File: config.mk
export PLATFORM = asap7
export DESIGN_NAME = sum_accum
export DESIGN_NICKNAME = d
export VERILOG_FILES = /design/src/rtl/sum_accum.sv
export SDC_FILE = /design/constraint.sdc
export NUM_CORES = 1
export LEC_CHECK = 0
export ABC_AREA = 0
export BUFFER_PORTS_ARGS = -buffer_cell BUFx4_ASAP7_75t_R
export CORE_MARGIN = 1
export CORE_UTILIZATION = 50
export CORNER = TC
export CTS_BUF_LIST = BUFx8_ASAP7_75t_R
export DETAILED_ROUTE_END_ITERATION = 8
export PLACE_DENSITY = 0.83
export SLEW_MARGIN = 15
export SYNTH_ARGS = -nofsm -noshare
export SYNTH_HDL_FRONTEND = slang
export SYNTH_SLANG_ARGS = --single-unit
export TNS_END_PERCENT = 100
File: constraint.sdc
# times in ps, capacitances in fF
create_clock -name clk -period 270 [get_ports clk]
set_clock_uncertainty 5 [all_clocks]
set_input_delay 54 -clock clk [delete_from_list [all_inputs] [get_ports clk]]
set_output_delay 54 -clock clk [all_outputs]
set_load 2 [all_outputs]
File: src/rtl/sum_accum.sv
// sum_accum: registered group accumulator downstream of the combinational
// sum adder. It takes WIDTH-bit beats over a valid/ready handshake and adds
// up to COUNT of them into an ACC_WIDTH-bit total. A group closes on its
// COUNT-th beat or on IN_flush. The total is then held for a downstream
// valid/ready transfer.
// Optional build macro SUM_ACCUM_SAT_EN: when defined, the accumulator
// saturates at all-ones instead of wrapping. OUT_ovf is set in both modes.
module sum_accum #(
  parameter int WIDTH     = 2,
  parameter int ACC_WIDTH = 8,
  parameter int COUNT     = 4
) (
  input  logic                         clk,
  input  logic                         rst,
  input  logic                         IN_sumValid,
  input  logic [WIDTH-1:0]             IN_sum,
  input  logic                         IN_flush,
  output logic                         OUT_sumReady,
  output logic                         OUT_accValid,
  input  logic                         IN_accReady,
  output logic [ACC_WIDTH-1:0]         OUT_acc,
  output logic [$clog2(COUNT+1)-1:0]   OUT_count,
  output logic                         OUT_ovf
);

  localparam int CW = $clog2(COUNT + 1);
  localparam logic [CW-1:0] CNT_LAST = CW'(COUNT - 1);

  typedef enum logic {ACCUM = 1'b0, HOLD = 1'b1} state_t;

  state_t               state_q, state_d;
  logic [ACC_WIDTH-1:0] acc_q, acc_d;
  logic [CW-1:0]        cnt_q, cnt_d;
  logic                 ovf_q, ovf_d;

  logic                 accept;
  logic                 group_close;
  logic [ACC_WIDTH:0]   in_ext;
  logic [ACC_WIDTH:0]   sum_ext;
  logic                 carry;

  // Beats are unsigned. The extra top bit of the sum captures the carry-out.
  assign in_ext  = {{(ACC_WIDTH + 1 - WIDTH){1'b0}}, IN_sum};
  assign sum_ext = {1'b0, acc_q} + in_ext;
  assign carry   = sum_ext[ACC_WIDTH];
  assign accept  = IN_sumValid && OUT_sumReady;

  // A beat arriving with a flush joins the group before the group closes.
  // A flush with nothing to emit is ignored.
  assign group_close = (accept && ((cnt_q == CNT_LAST) || IN_flush)) ||
                       (IN_flush && (cnt_q != '0));

  // State register.
  always_ff @(posedge clk) begin
    if (rst) begin
      state_q <= ACCUM;
    end else begin
      state_q <= state_d;
    end
  end

  // Next-state logic: close a group into HOLD, and release it on a downstream accept.
  always_comb begin
    state_d = state_q;
    case (state_q)
      ACCUM:   if (group_close) state_d = HOLD;
      HOLD:    if (IN_accReady) state_d = ACCUM;
      default: state_d = ACCUM;
    endcase
  end

  // Handshake outputs. They depend only on state and reset, never on IN_accReady.
  always_comb begin
    OUT_sumReady = 1'b0;
    OUT_accValid = 1'b0;
    if (!rst) begin
      OUT_sumReady = (state_q == ACCUM);
      OUT_accValid = (state_q == HOLD);
    end
  end

  // Accumulator next state: add while accumulating, freeze in HOLD, clear on transfer.
  always_comb begin
    acc_d = acc_q;
    cnt_d = cnt_q;
    ovf_d = ovf_q;
    if (state_q == ACCUM) begin
      if (accept) begin
        acc_d = sum_ext[ACC_WIDTH-1:0];
`ifdef SUM_ACCUM_SAT_EN
        // Once clamped, any further non-zero beat carries out again,
        // so the total stays pinned at all-ones for the rest of the group.
        if (carry) acc_d = '1;
`endif
        cnt_d = cnt_q + CW'(1);
        ovf_d = ovf_q | carry;
      end
    end else if (IN_accReady) begin
      acc_d = '0;
      cnt_d = '0;
      ovf_d = 1'b0;
    end
  end

  // Accumulator registers. A reset discards any partial or pending group.
  always_ff @(posedge clk) begin
    if (rst) begin
      acc_q <= '0;
      cnt_q <= '0;
      ovf_q <= 1'b0;
    end else begin
      acc_q <= acc_d;
      cnt_q <= cnt_d;
      ovf_q <= ovf_d;
    end
  end

  assign OUT_acc   = acc_q;
  assign OUT_count = cnt_q;
  assign OUT_ovf   = ovf_q;

endmodule

# Word level (Yosys, flattened, before mapping)
# Cells that the tools add are included.
# totals
reg_bits	13
in_bits	7
out_inout_bits	14
wordCells	32
# classes
n_addsub	2
n_eq_ne	2
mux	14
bitwise	2
n_reduce_logical	8
# op_table
op	count
$mux W8	3
$add A8 B2 Y9	1
$mux W3	3
$mux W1	7
$add A3 B1 Y3 const B	1
$eq A3 B2 Y1 const B	1
$logic_and A1 B1 Y1	3
$reduce_bool A3 Y1	1
$logic_or A1 B1 Y1	2
$ne A2 B2 Y1 const B	1
$pmux W1 S2	1
$reduce_and A2 Y1	1
$reduce_bool A2 Y1	1
$not A1 Y1	1
$or A1 B1 Y1	1

# Depth between registers and ports, before layout
# Gate-level depths: netlist of run 1.
# depth
word_depth	7
mapped_depth	7
mapped_depth_nobuf	7

# Worst setup path after synthesis of run 1
# No wires, ideal clock.
# synth_path
kind	register to register
startpoint	register acc_q[0] (netlist: OUT_acc[0])
endpoint	register acc_q[6] (netlist: OUT_acc[6])
setup_time_ps	20.4
arrival_time_ps	239.9
required_ps	244.6
path_slack_ps	4.7
stages_incl_launch_ff	8
cell_sequence	DFFHQNx1 -> INVx1 -> NAND2x1 -> FAx1 -> INVx1 -> OR5x1 -> OAI21x1 -> AND3x1
# synth_between
elab_chain_cells	3
# synth_lines
element	line_no	source
start, declared	32	logic [ACC_WIDTH-1:0] acc_q, acc_d;
start signal, assigned	108	acc_q <= '0;
start signal, assigned	112	acc_q <= acc_d;
$add A8 B2 Y9	44	assign sum_ext = {1'b0, acc_q} + in_ext;
$mux W8	88	if (accept) begin
$mux W8	87	if (state_q == ACCUM) begin
# No other way between the ends. The select of a mux whose other input is x is not followed.
# A chain may end at the register's enable or synchronous reset.

# Worst setup path after layout of run 1
# Ends and elaborated chain as after synthesis.

==> impl_results.md, run 1 <==
* Status: finished, final reports clean
* Mean Syn Cell Area at 0.121 µm²
* Slowest Stage Delay on Critical Path at 53 ps
* Hold Path Stages at 2
* CP cell instances: INVx1 > NAND2x1 > FAx1 > INVx1 > OR5x1 > OAI21x1 > AND3x1
* Hold Path End: OUT_count[1]$_SDFFE_PP0P_
* CP Class: reg2reg
* Synthesized cell area at 10.8 µm²
* Share of layout cells above drive strength 1 at 0.382
* Family with the most delay on the worst path: simple AND/OR/NAND/NOR gates
* P_leak at 13.4 nW
* Sequential area share after synthesis at 0.352
* R2R Path Start: OUT_acc[0]$_SDFFE_PP0P_
* GRT Residual Overflow at 0
* Core area at 19.8 µm²
* Largest net degree at the start of global routing at 11
* I/O Buffers at 20
* Vias per cell at 5.73
* Detailed-route DRC error count at 0
* H-Tree Depth at 1
* Hold Crit Class: in2reg
* Number of global-route vias before repair at 749
* Ranking of synthesized cells by area: DFFHQNx1 (35%), INVx1 (6.5%), OAI21x1 (5.4%)
* DR iter-0 viols at 21
* DIE HEIGHT at 6.64 µm
* Crit path required time at 298 ps
* Max-slew headroom at 0.754
* Setup TNS at 0 ps
* Dpl ws at -1.16 ps
* Largest area contributor in the netlist: DFFHQNx1
* Most common cell on crit path: INVx1
* CP endpoint kind: flip-flop
* Drt total wl at 174 µm
* Arr. time, crit path at 284 ps
* # rows at 16
* Tcrit/Tclk final at 0.948
* CTS sink count at 13
* Die ar. at 44.1 µm²
* Total Routing Usage GR at 0.0532
* Max VDD drop at 4110 µV
* Synthesized flop and latch total at 13
* Post-DRT Antenna Nets at 0
* Crit path buf inv count at 2
* R2R cell count at 7
* DRT Pass-1 Iters at 2
* Synth top area share at 0.352
* Synth Instances at 89
* Tot Pwr at 0.154 mW
* Worst R2R End: OUT_acc[6]$_SDFFE_PP0P_
* Min-delay src: rst
* Syn nets at 97
* Netlist cell types at 27
* Commonest cells after routing, fill and taps aside: BUFx4 (20), INVx1 (17), DFFHQNx1 (13)
* Reg2reg setup slack at 14 ps
* Critical Path Fanout Max at 4
* Antenna fix cells at 0
* Worst skew pair latency at 43 ps
* Max-cap violations at 0
* Final slew viol count at 0
* Worst-Margin Slew at 78.9 ps
* Ports at 21
* Final setup viols at 0
* Die X at 6.64 µm
* Cts hold-fix bufs at 0
* Final Hold Fails at 0
* Final worst slack at 13.9 ps
* Num CTS Buffers at 3
* Area growth, synth to finish at 29.2%
* Post-DP HPWL at 139 µm
* CTS root buf: BUFx8
* RSZ-0062 raised after global routing: no
* Clock Path Buffers at 2
* P per Cell Area at 11,000 mW/mm²
* Post-route minimum period at 256 ps
* Commonest non-fill, non-tap cell in the layout: BUFx4
* Final Net Count at 119
* Drt wl/cell at 1.23 µm
* Yosys synthesis warning count at 1
* CTS tree: built
* Gpl congestion at 0.485
* First-pass GRT wire length at 295 µm
* Max Fclk at 3910 MHz
* Vias after detailed routing at 814
* Clock transition at path regs at 13 ps
* Starting Density at 0.543
* CP startpoint kind: flip-flop
* CP max stage cell: DFFHQNx1
==> sequential cells by signal, indices dropped and copies added, names as in the netlist <==
| name | flops |
|---|---|
| OUT_count | 3 |
| state_q | 1 |
| OUT_acc | 8 |
| OUT_ovf | 1 |
==> through the flow <==
step	cell area [µm²]	utilization	hold WS (ps)	std cells
6_report	13.9	0.702	32.2	142
3_3_place_gp	13.4	0.674	57.3	138
5_1_grt	13.9	0.702	32.8	142
3_5_place_dp	13.4	0.674	58.2	138
2_1_floorplan	10.8	-	62.1	89
4_1_cts	13.9	0.702	32.3	142
==> Yosys cell counts (all sizes together) <==
cell type,instances
OA21,2
OR3,5
AND3,5
DFFHQN,13
BUF,4
AND2,6
NOR2,5
OR5,2
FA,1
AO21,5
AOI22,1
AO22,1
OA211,4
AOI21,2
OR2,1
AO32,2
OAI21,5
INV,17
NAND2,5
OR4,3
==> area by class of cell <==
| cell class | instances | area [µm²] |
|---|---|---|
| multi-input combinational | 55 | 5.74 |
| inverter | 17 | 0.758 |
| clock buffer | 3 | 0.525 |
| sequential | 13 | 3.79 |
| clock inverter | 1 | 0.0437 |
| tap | 32 | 0.933 |
| fill | 101 | 5.90 |
| timing repair buffer | 21 | 2.13 |
==> logic make-up after synthesis <==
logic type                 synth area share
and+or+nand+nor                       0.287
AOI/OAI and AO/OA                     0.227
buffers and inverters                 0.115
DFF                                   0.352
adders and majority gates            0.0189
==> metal layers <==
| metal | wire (µm) | vias to the layer above | GRT usage |
|---|---|---|---|
| M6 | 0 | 0 | 0 |
| M1 | - | 339 | - |
| M4 | 18 | 15 | 0.0265 |
| M3 | 74 | 40 | 0.0906 |
| M5 | 10 | 0 | 0.0301 |
| M2 | 71 | 420 | 0.117 |
| M7 | 0 | - | 0 |
==> worst max path at each step <==
stage | slack, ps | from | depth (start not counted) | to
finish | 14 | OUT_acc[0]$_SDFFE_PP0P_ | 7 | OUT_acc[6]$_SDFFE_PP0P_
global placement | 2 | IN_sum[0] | 7 | OUT_acc[6]$_SDFFE_PP0P_
CTS | 8 | OUT_acc[0]$_SDFFE_PP0P_ | 7 | OUT_acc[6]$_SDFFE_PP0P_
global route | 0.9 | OUT_acc[0]$_SDFFE_PP0P_ | 7 | OUT_acc[7]$_SDFFE_PP0P_
detailed placement | -1 | IN_sum[0] | 7 | OUT_acc[6]$_SDFFE_PP0P_
floorplan | 5 | OUT_acc[0]$_SDFFE_PP0P_ | 7 | OUT_acc[6]$_SDFFE_PP0P_
==> repair_timing <==
action	4_1_cts	5_1_grt
endpoints found under the setup margin	0	2
setup buffers	0	0
resized for setup	0	0
==> report_power, final <==
group          internal [mW]  switching, mW  leakage [nW]  total [mW]
Clock                 0.0383         0.0204         0.742      0.0588
Combinational         0.0151         0.0152          9.80      0.0304
Sequential            0.0610        0.00370          2.87      0.0647
Note: power is estimated with default switching activity, not from simulation.
==> run 2: changes to the inputs <==
Settings changed: CELL_PAD_IN_SITES_DETAIL_PLACEMENT set to 1, CELL_PAD_IN_SITES_GLOBAL_PLACEMENT set to 2, CORE_UTILIZATION 50 to 34, PLACE_DENSITY 0.83 to 0.89.
==> run 2 against run 1 <==
Non-clock buffer count rose by 2. Via count down 2.5%. Flip-flop and latch count unchanged. Die area rose by 32%. Register-to-register slack is essentially flat. Setup slack improved by 1.2 ps. Sequential power is 1% lower. Clock-buffer cell count unchanged. Critical path depth is the same. Cell count grew 7.0%. Critical endpoint unchanged. Global-route usage fell by 0.78 points. Cell area rose by 3.0%.
==> impl_results.md, run 2 (synthesized netlist as in run 1, its figures left out) <==
* Final Hold Fails at 0 (unchanged)
* CP max stage cell: DFFHQNx1
* Most common cell on crit path: INVx1
* Dpl cell area at 13.8 µm² (+3.1%)
* Die ar. at 58.2 µm² (+32%)
* CTS resizes at 0 (unchanged)
* CP Class: reg2reg
* Fin util at 0.478 (-0.225)
* Clock Path Buffers at 2 (unchanged)
* Total Routing Usage GR at 0.0454 (-0.00777)
* Detailed-route DRC error count at 0 (unchanged)
* Final Net Count at 121 (+1.7%)
* Max Fclk at 3920 MHz (+0.45%)
* CP endpoint kind: flip-flop
* P per Cell Area at 10,800 mW/mm² (-1.9%)
* Max FFs per register at 8 (unchanged)
* Crit path buf inv count at 2 (unchanged)
* Critical Path Fanout Max at 4 (unchanged)
* Share of layout cells above drive strength 1 at 0.402 (+0.0200)
* Arr. time, crit path at 281 ps (-2 ps)
* First-pass GRT wire length at 351 µm (+19%)
* CP cell instances: INVx1 > NAND2x1 > FAx1 > INVx1 > OR5x1 > OAI21x1 > AND3x1
* Layout fillers at 216 (+110%)
* Die X at 7.63 µm (+15%)
* H-Tree Depth at 1 (unchanged)
* Max-slew headroom at 0.677 (-0.0762)
* Max VDD drop at 5950 µV (+45%)
* Final slew viol count at 0 (unchanged)
* CTS tree: built
* Status: finished, final reports clean
* Setup TNS at 0 ps (unchanged)
* DRT Pass-1 Iters at 2 (unchanged)
* Post-CTS setup buffer count at 0 (unchanged)
* Ports at 21 (unchanged)
* Num CTS Buffers at 3 (unchanged)
* Area growth, synth to finish at 33.1%
* Slowest Stage Delay on Critical Path at 54 ps (about the same)
* # rows at 20 (+4)
* Post-route minimum period at 255 ps (-1.15 ps)
* Largest net degree at the start of global routing at 13 (+2)
* Crit path required time at 296 ps (about the same)
* FF+latch area at 3.79 µm² (unchanged)
* P_leak at 13.7 nW (+2.4%)
* Starting Density at 0.359 (-0.185)
* Tcrit/Tclk final at 0.944 (-0.00427)
* Drt total wl at 198 µm (+14%)
* Worst skew pair latency at 43 ps (about the same)
* Final instance area at 14.3 µm² (+3.0%)
* Clock transition at path regs at 13 ps (about the same)
* DIE HEIGHT at 7.63 µm (+15%)
* Commonest cells after routing, fill and taps aside: BUFx4 (20), INVx1 (16), DFFHQNx1 (13)
* Number of global-route vias before repair at 846 (+13%)
* DR iter-0 viols at 10 (-52%)
* Worst-Margin Slew at 103 ps (+24.4 ps)
* GRT Residual Overflow at 0 (unchanged)
* Fin Hold WS at 32.8 ps (+0.623 ps)
* Placed cells at 148 (+7.2%)
* Commonest non-fill, non-tap cell in the layout: BUFx4
* Vias after detailed routing at 794 (-2.5%)
* CP startpoint kind: flip-flop
* Non-Filler Instances at 152 (+7.0%)
* Cts hold-fix bufs at 0 (unchanged)
* Vias per cell at 5.22 (-8.9%)
* Post-DP HPWL at 168 µm (+21%)
* Drt wl/cell at 1.30 µm (+6.3%)
* Gpl congestion at 0.474 (-2.2%)
* Core area at 30.0 µm² (+51%)
* Max-cap violations at 0 (unchanged)
* Post-DRT Antenna Nets at 0 (unchanged)
* CTS root buf: BUFx8
* RSZ-0062 raised after global routing: no
* Final setup viols at 0 (unchanged)
* CTS sink count at 13 (unchanged)
* Area used by multi-input combinational logic at 5.74 µm² (unchanged)
* Hold Crit Class: in2reg
* Family with the most delay on the worst path: simple AND/OR/NAND/NOR gates
* Antenna fix cells at 0 (unchanged)
* I/O Buffers at 20 (unchanged)
==> run 2: cell count changes in the layout (fill, tap and decap cells not counted) <==
cell | previous run | this run
INVx1 | 17 | 16
BUFx3 | 1 | 3
INVx2 | 1 | 2
==> run 2: worst register-to-register path, stage delays in order (launching register included) <==
cell      delay, ps
DFFHQNx1         54
INVx1            19
NAND2x1          14
FAx1             31
INVx1            25
OR5x1            53
OAI21x1          16
AND3x1           26
==> run 2: cell type report <==
| type | instances | area share |
|---|---|---|
| Clock buffer | 3 | 0.0366 |
| Clock inverter | 1 | 0.00407 |
| Inverter | 17 | 0.0528 |
| Multi-Input combinational cell | 55 | 0.400 |
| Sequential cell | 13 | 0.264 |
| Tap cell | 40 | 0.0813 |
| Timing Repair Buffer | 23 | 0.161 |
==> run 2: where the power goes <==
group          internal, mW  total (mW)  switching (mW)  leakage, nW
logic                0.0158      0.0323          0.0164         10.1
clock network        0.0386      0.0593          0.0207        0.767
registers            0.0610      0.0640         0.00301         2.87
total                 0.115       0.156          0.0402         13.7
==> run 2: path summary, 6_finish.rpt <==
kind | start | to | slack, ps | cells after the start
max reg2reg | OUT_acc[0]$_SDFFE_PP0P_ | OUT_acc[6]$_SDFFE_PP0P_ | 15 | 7
min | rst | OUT_count[1]$_SDFFE_PP0P_ | 33 | 2
max | OUT_acc[0]$_SDFFE_PP0P_ | OUT_acc[6]$_SDFFE_PP0P_ | 15 | 7
min reg2reg | OUT_ovf$_SDFFE_PP0P_ | OUT_ovf$_SDFFE_PP0P_ | 58 | 2
==> run 2: routing by layer <==
metal,wire (µm),vias to the layer above,track usage
M2,78,416,0.0934
M4,14,10,0.0219
M7,0,-,0
M1,-,343,-
M6,0,0,0
M3,100,25,0.0949
M5,5,0,0.0108
==> run 2: stage by stage <==
stage	power [mW]	worst slack (ps)
CTS	0.157	7.10
detailed placement	0.0981	-1.75
global placement	0.0978	0.683
global route	0.161	5.14
finish	0.156	15.1
floorplan	0.0903	4.72
==> run 3: changes to the inputs <==
Settings changed: CORE_ASPECT_RATIO set to 0.8, PLACE_DENSITY 0.89 to 0.92.
==> run 3 against run 2 <==
Sequential share of layout area is 0.081 points higher. Hold slack improved by 9.8 ps. Combinational power increased by 2%. Global-route usage increased by 0.32 points. Total power is 0.28% higher. Via count grew 3.9%. Flip-flop and latch count unchanged. Routed wire length rose by 5.1%. Register-to-register slack about the same. Die area grew 0.23%. Critical endpoint unchanged. Highest routed layer unchanged.
==> impl_results.md, run 3 (synthesized netlist as in run 1, its figures left out) <==
* Fin util at 0.470 (-0.00784)
* # rows at 18 (-10%)
* CP cell instances: INVx1 > NAND2x1 > FAx1 > INVx1 > OR5x1 > OAI21x1 > AND3x1
* Starting Density at 0.354 (-0.00481)
* Antenna fix cells at 0 (unchanged)
* Status: finished, final reports clean
* CP Class: reg2reg
* Commonest cells after routing, fill and taps aside: BUFx4 (20), INVx1 (17), DFFHQNx1 (13)
* Crit path required time at 296 ps (about the same)
* First-pass GRT wire length at 359 µm (+2.3%)
* Gate power share at 0.212 (+0.005)
* Ports at 21 (unchanged)
* Post-DP HPWL at 168 µm (-0.30%)
* Detailed-route DRC error count at 0 (unchanged)
* Final slew viol count at 0 (unchanged)
* Family with the most delay on the worst path: simple AND/OR/NAND/NOR gates
* Int Pwr at 0.116 mW (+0.33%)
* Tcrit/Tclk final at 0.948 (+0.00400)
* Max FFs per register at 8 (unchanged)
* Drt wl/cell at 1.40 µm (+7.2%)
* Layout fillers at 203 (-6.0%)
* CP max stage cell: DFFHQNx1
* GRT Residual Overflow at 0 (unchanged)
* Worst-Margin Slew at 98.0 ps (-5.26 ps)
* Clock Path Buffers at 2 (unchanged)
* Critical Path Fanout Max at 4 (unchanged)
* Worst skew pair latency at 43 ps (about the same)
* Max-cap violations at 0 (unchanged)
* Final Net Count at 122 (+0.83%)
* Commonest non-fill, non-tap cell in the layout: BUFx4
* CTS sink count at 13 (unchanged)
* Fin Hold WS at 42.7 ps (+9.84 ps)
* Arr. time, crit path at 282 ps (about the same)
* Die ar. at 58.3 µm² (+0.23%)
* Switching Power at 0.0402 mW (+0.12%)
* Tot Pwr at 0.156 mW (+0.28%)
* Drt total wl at 208 µm (+5.1%)
* Hold Crit Class: in2reg
* Area growth, synth to finish at 32.7%
* P_leak at 13.8 nW (+0.73%)
* Vias per cell at 5.54 (+6.0%)
* Crit path buf inv count at 2 (unchanged)
* Slowest Stage Delay on Critical Path at 53 ps (about the same)
* Post-route minimum period at 256 ps (+1.08 ps)
* Clock transition at path regs at 13 ps (about the same)
* Post-DRT Antenna Nets at 0 (unchanged)
* I/O Buffers at 20 (unchanged)
* CTS resizes at 0 (unchanged)
* CTS root buf: BUFx8
* Final setup viols at 0 (unchanged)
* DIE HEIGHT at 7.03 µm (-7.8%)
* Vias after detailed routing at 825 (+3.9%)
* H-Tree Depth at 1 (unchanged)
* Gpl congestion at 0.457 (-3.6%)
* Largest net degree at the start of global routing at 13 (unchanged)
* CP endpoint kind: flip-flop
* Final Hold Fails at 0 (unchanged)
* Most common cell on crit path: INVx1
* Cts hold-fix bufs at 0 (unchanged)
* CP startpoint kind: flip-flop
* Share of layout cells above drive strength 1 at 0.398 (-0.00356)
* P per Cell Area at 10,900 mW/mm² (+0.58%)
* Max VDD drop at 2440 µV (-59%)
* RSZ-0062 raised after global routing: no
* Max-slew headroom at 0.694 (+0.0164)
* Total Routing Usage GR at 0.0486 (+0.00320)
* Sw Share at 0.258 (-0.000392)
* Core area at 30.4 µm² (+1.4%)
* Max Fclk at 3910 MHz (-0.42%)
* Die X at 8.29 µm (+8.7%)
* Number of global-route vias before repair at 793 (-6.3%)
* Num CTS Buffers at 3 (unchanged)
* DR iter-0 viols at 26 (+16)
* Post-CTS setup buffer count at 0 (unchanged)
* CTS tree: built
* Clock share of power at 0.376 (-0.005)
* Seq pwr share at 0.411 (about the same)
* DRT Pass-1 Iters at 2 (unchanged)
## run 3: cell types whose count changed in the layout (fill, tap and decap cells not counted), sizes merged
cell / previous run / this run
BUF: 26 / 27
## run 3: layout make-up
class                           count  area [µm²]  share of cell area
Clock buffer                        3       0.525              0.0367
Timing Repair Buffer               24        2.39               0.167
Clock inverter                      1      0.0437             0.00306
Inverter                           17       0.758              0.0530
Tap cell                           36        1.05              0.0734
Sequential cell                    13        3.79               0.265
Multi-Input combinational cell     55        5.74               0.402
## run 3: through the flow
step | instances | area [µm²] | setup TNS (ps) | setup WS [ps]
2_1_floorplan | 89 | 10.8 | 0 | 4.72
3_3_place_gp | 145 | 13.7 | 0 | 0.0190
3_5_place_dp | 145 | 13.7 | -8.53 | -6.46
4_1_cts | 149 | 14.3 | 0 | 4.55
5_1_grt | 149 | 14.3 | 0 | 2.22
6_report | 149 | 14.3 | 0 | 14.0
## run 3: final timing paths
path | endpoint | slack [ps] | startpoint | cells after the start
hold / removal | OUT_acc[1]$_SDFFE_PP0P_ | 43 | rst | 3
hold reg to reg | OUT_ovf$_SDFFE_PP0P_ | 59 | OUT_ovf$_SDFFE_PP0P_ | 2
setup / recovery | OUT_acc[6]$_SDFFE_PP0P_ | 14 | OUT_acc[0]$_SDFFE_PP0P_ | 7
setup reg to reg | OUT_acc[6]$_SDFFE_PP0P_ | 14 | OUT_acc[0]$_SDFFE_PP0P_ | 7
## run 3: layer usage
| layer | up-vias | GRT usage | wire (µm) |
|---|---|---|---|
| M1 | 345 | - | - |
| M2 | 432 | 0.114 | 93 |
| M3 | 32 | 0.0850 | 90 |
| M4 | 16 | 0.0143 | 12 |
| M5 | 0 | 0.0271 | 11 |
| M6 | 0 | 0 | 0 |
| M7 | - | 0 | 0 |
## run 3: power by group through the flow
| stage | sequential (mW) | clock, mW | combinational, mW |
|---|---|---|---|
| CTS | 0.0642 | 0.0594 | 0.0334 |
| finish | 0.0642 | 0.0587 | 0.0331 |
| detailed placement | 0.0657 | 0 | 0.0332 |
| floorplan | 0.0642 | 0 | 0.0261 |
| global route | 0.0644 | 0.0617 | 0.0349 |
| global placement | 0.0656 | 0 | 0.0328 |
## run 3: worst min-delay path: stages
cell and delay [ps]:
BUFx4 20, INVx2 9, AND2x2 20
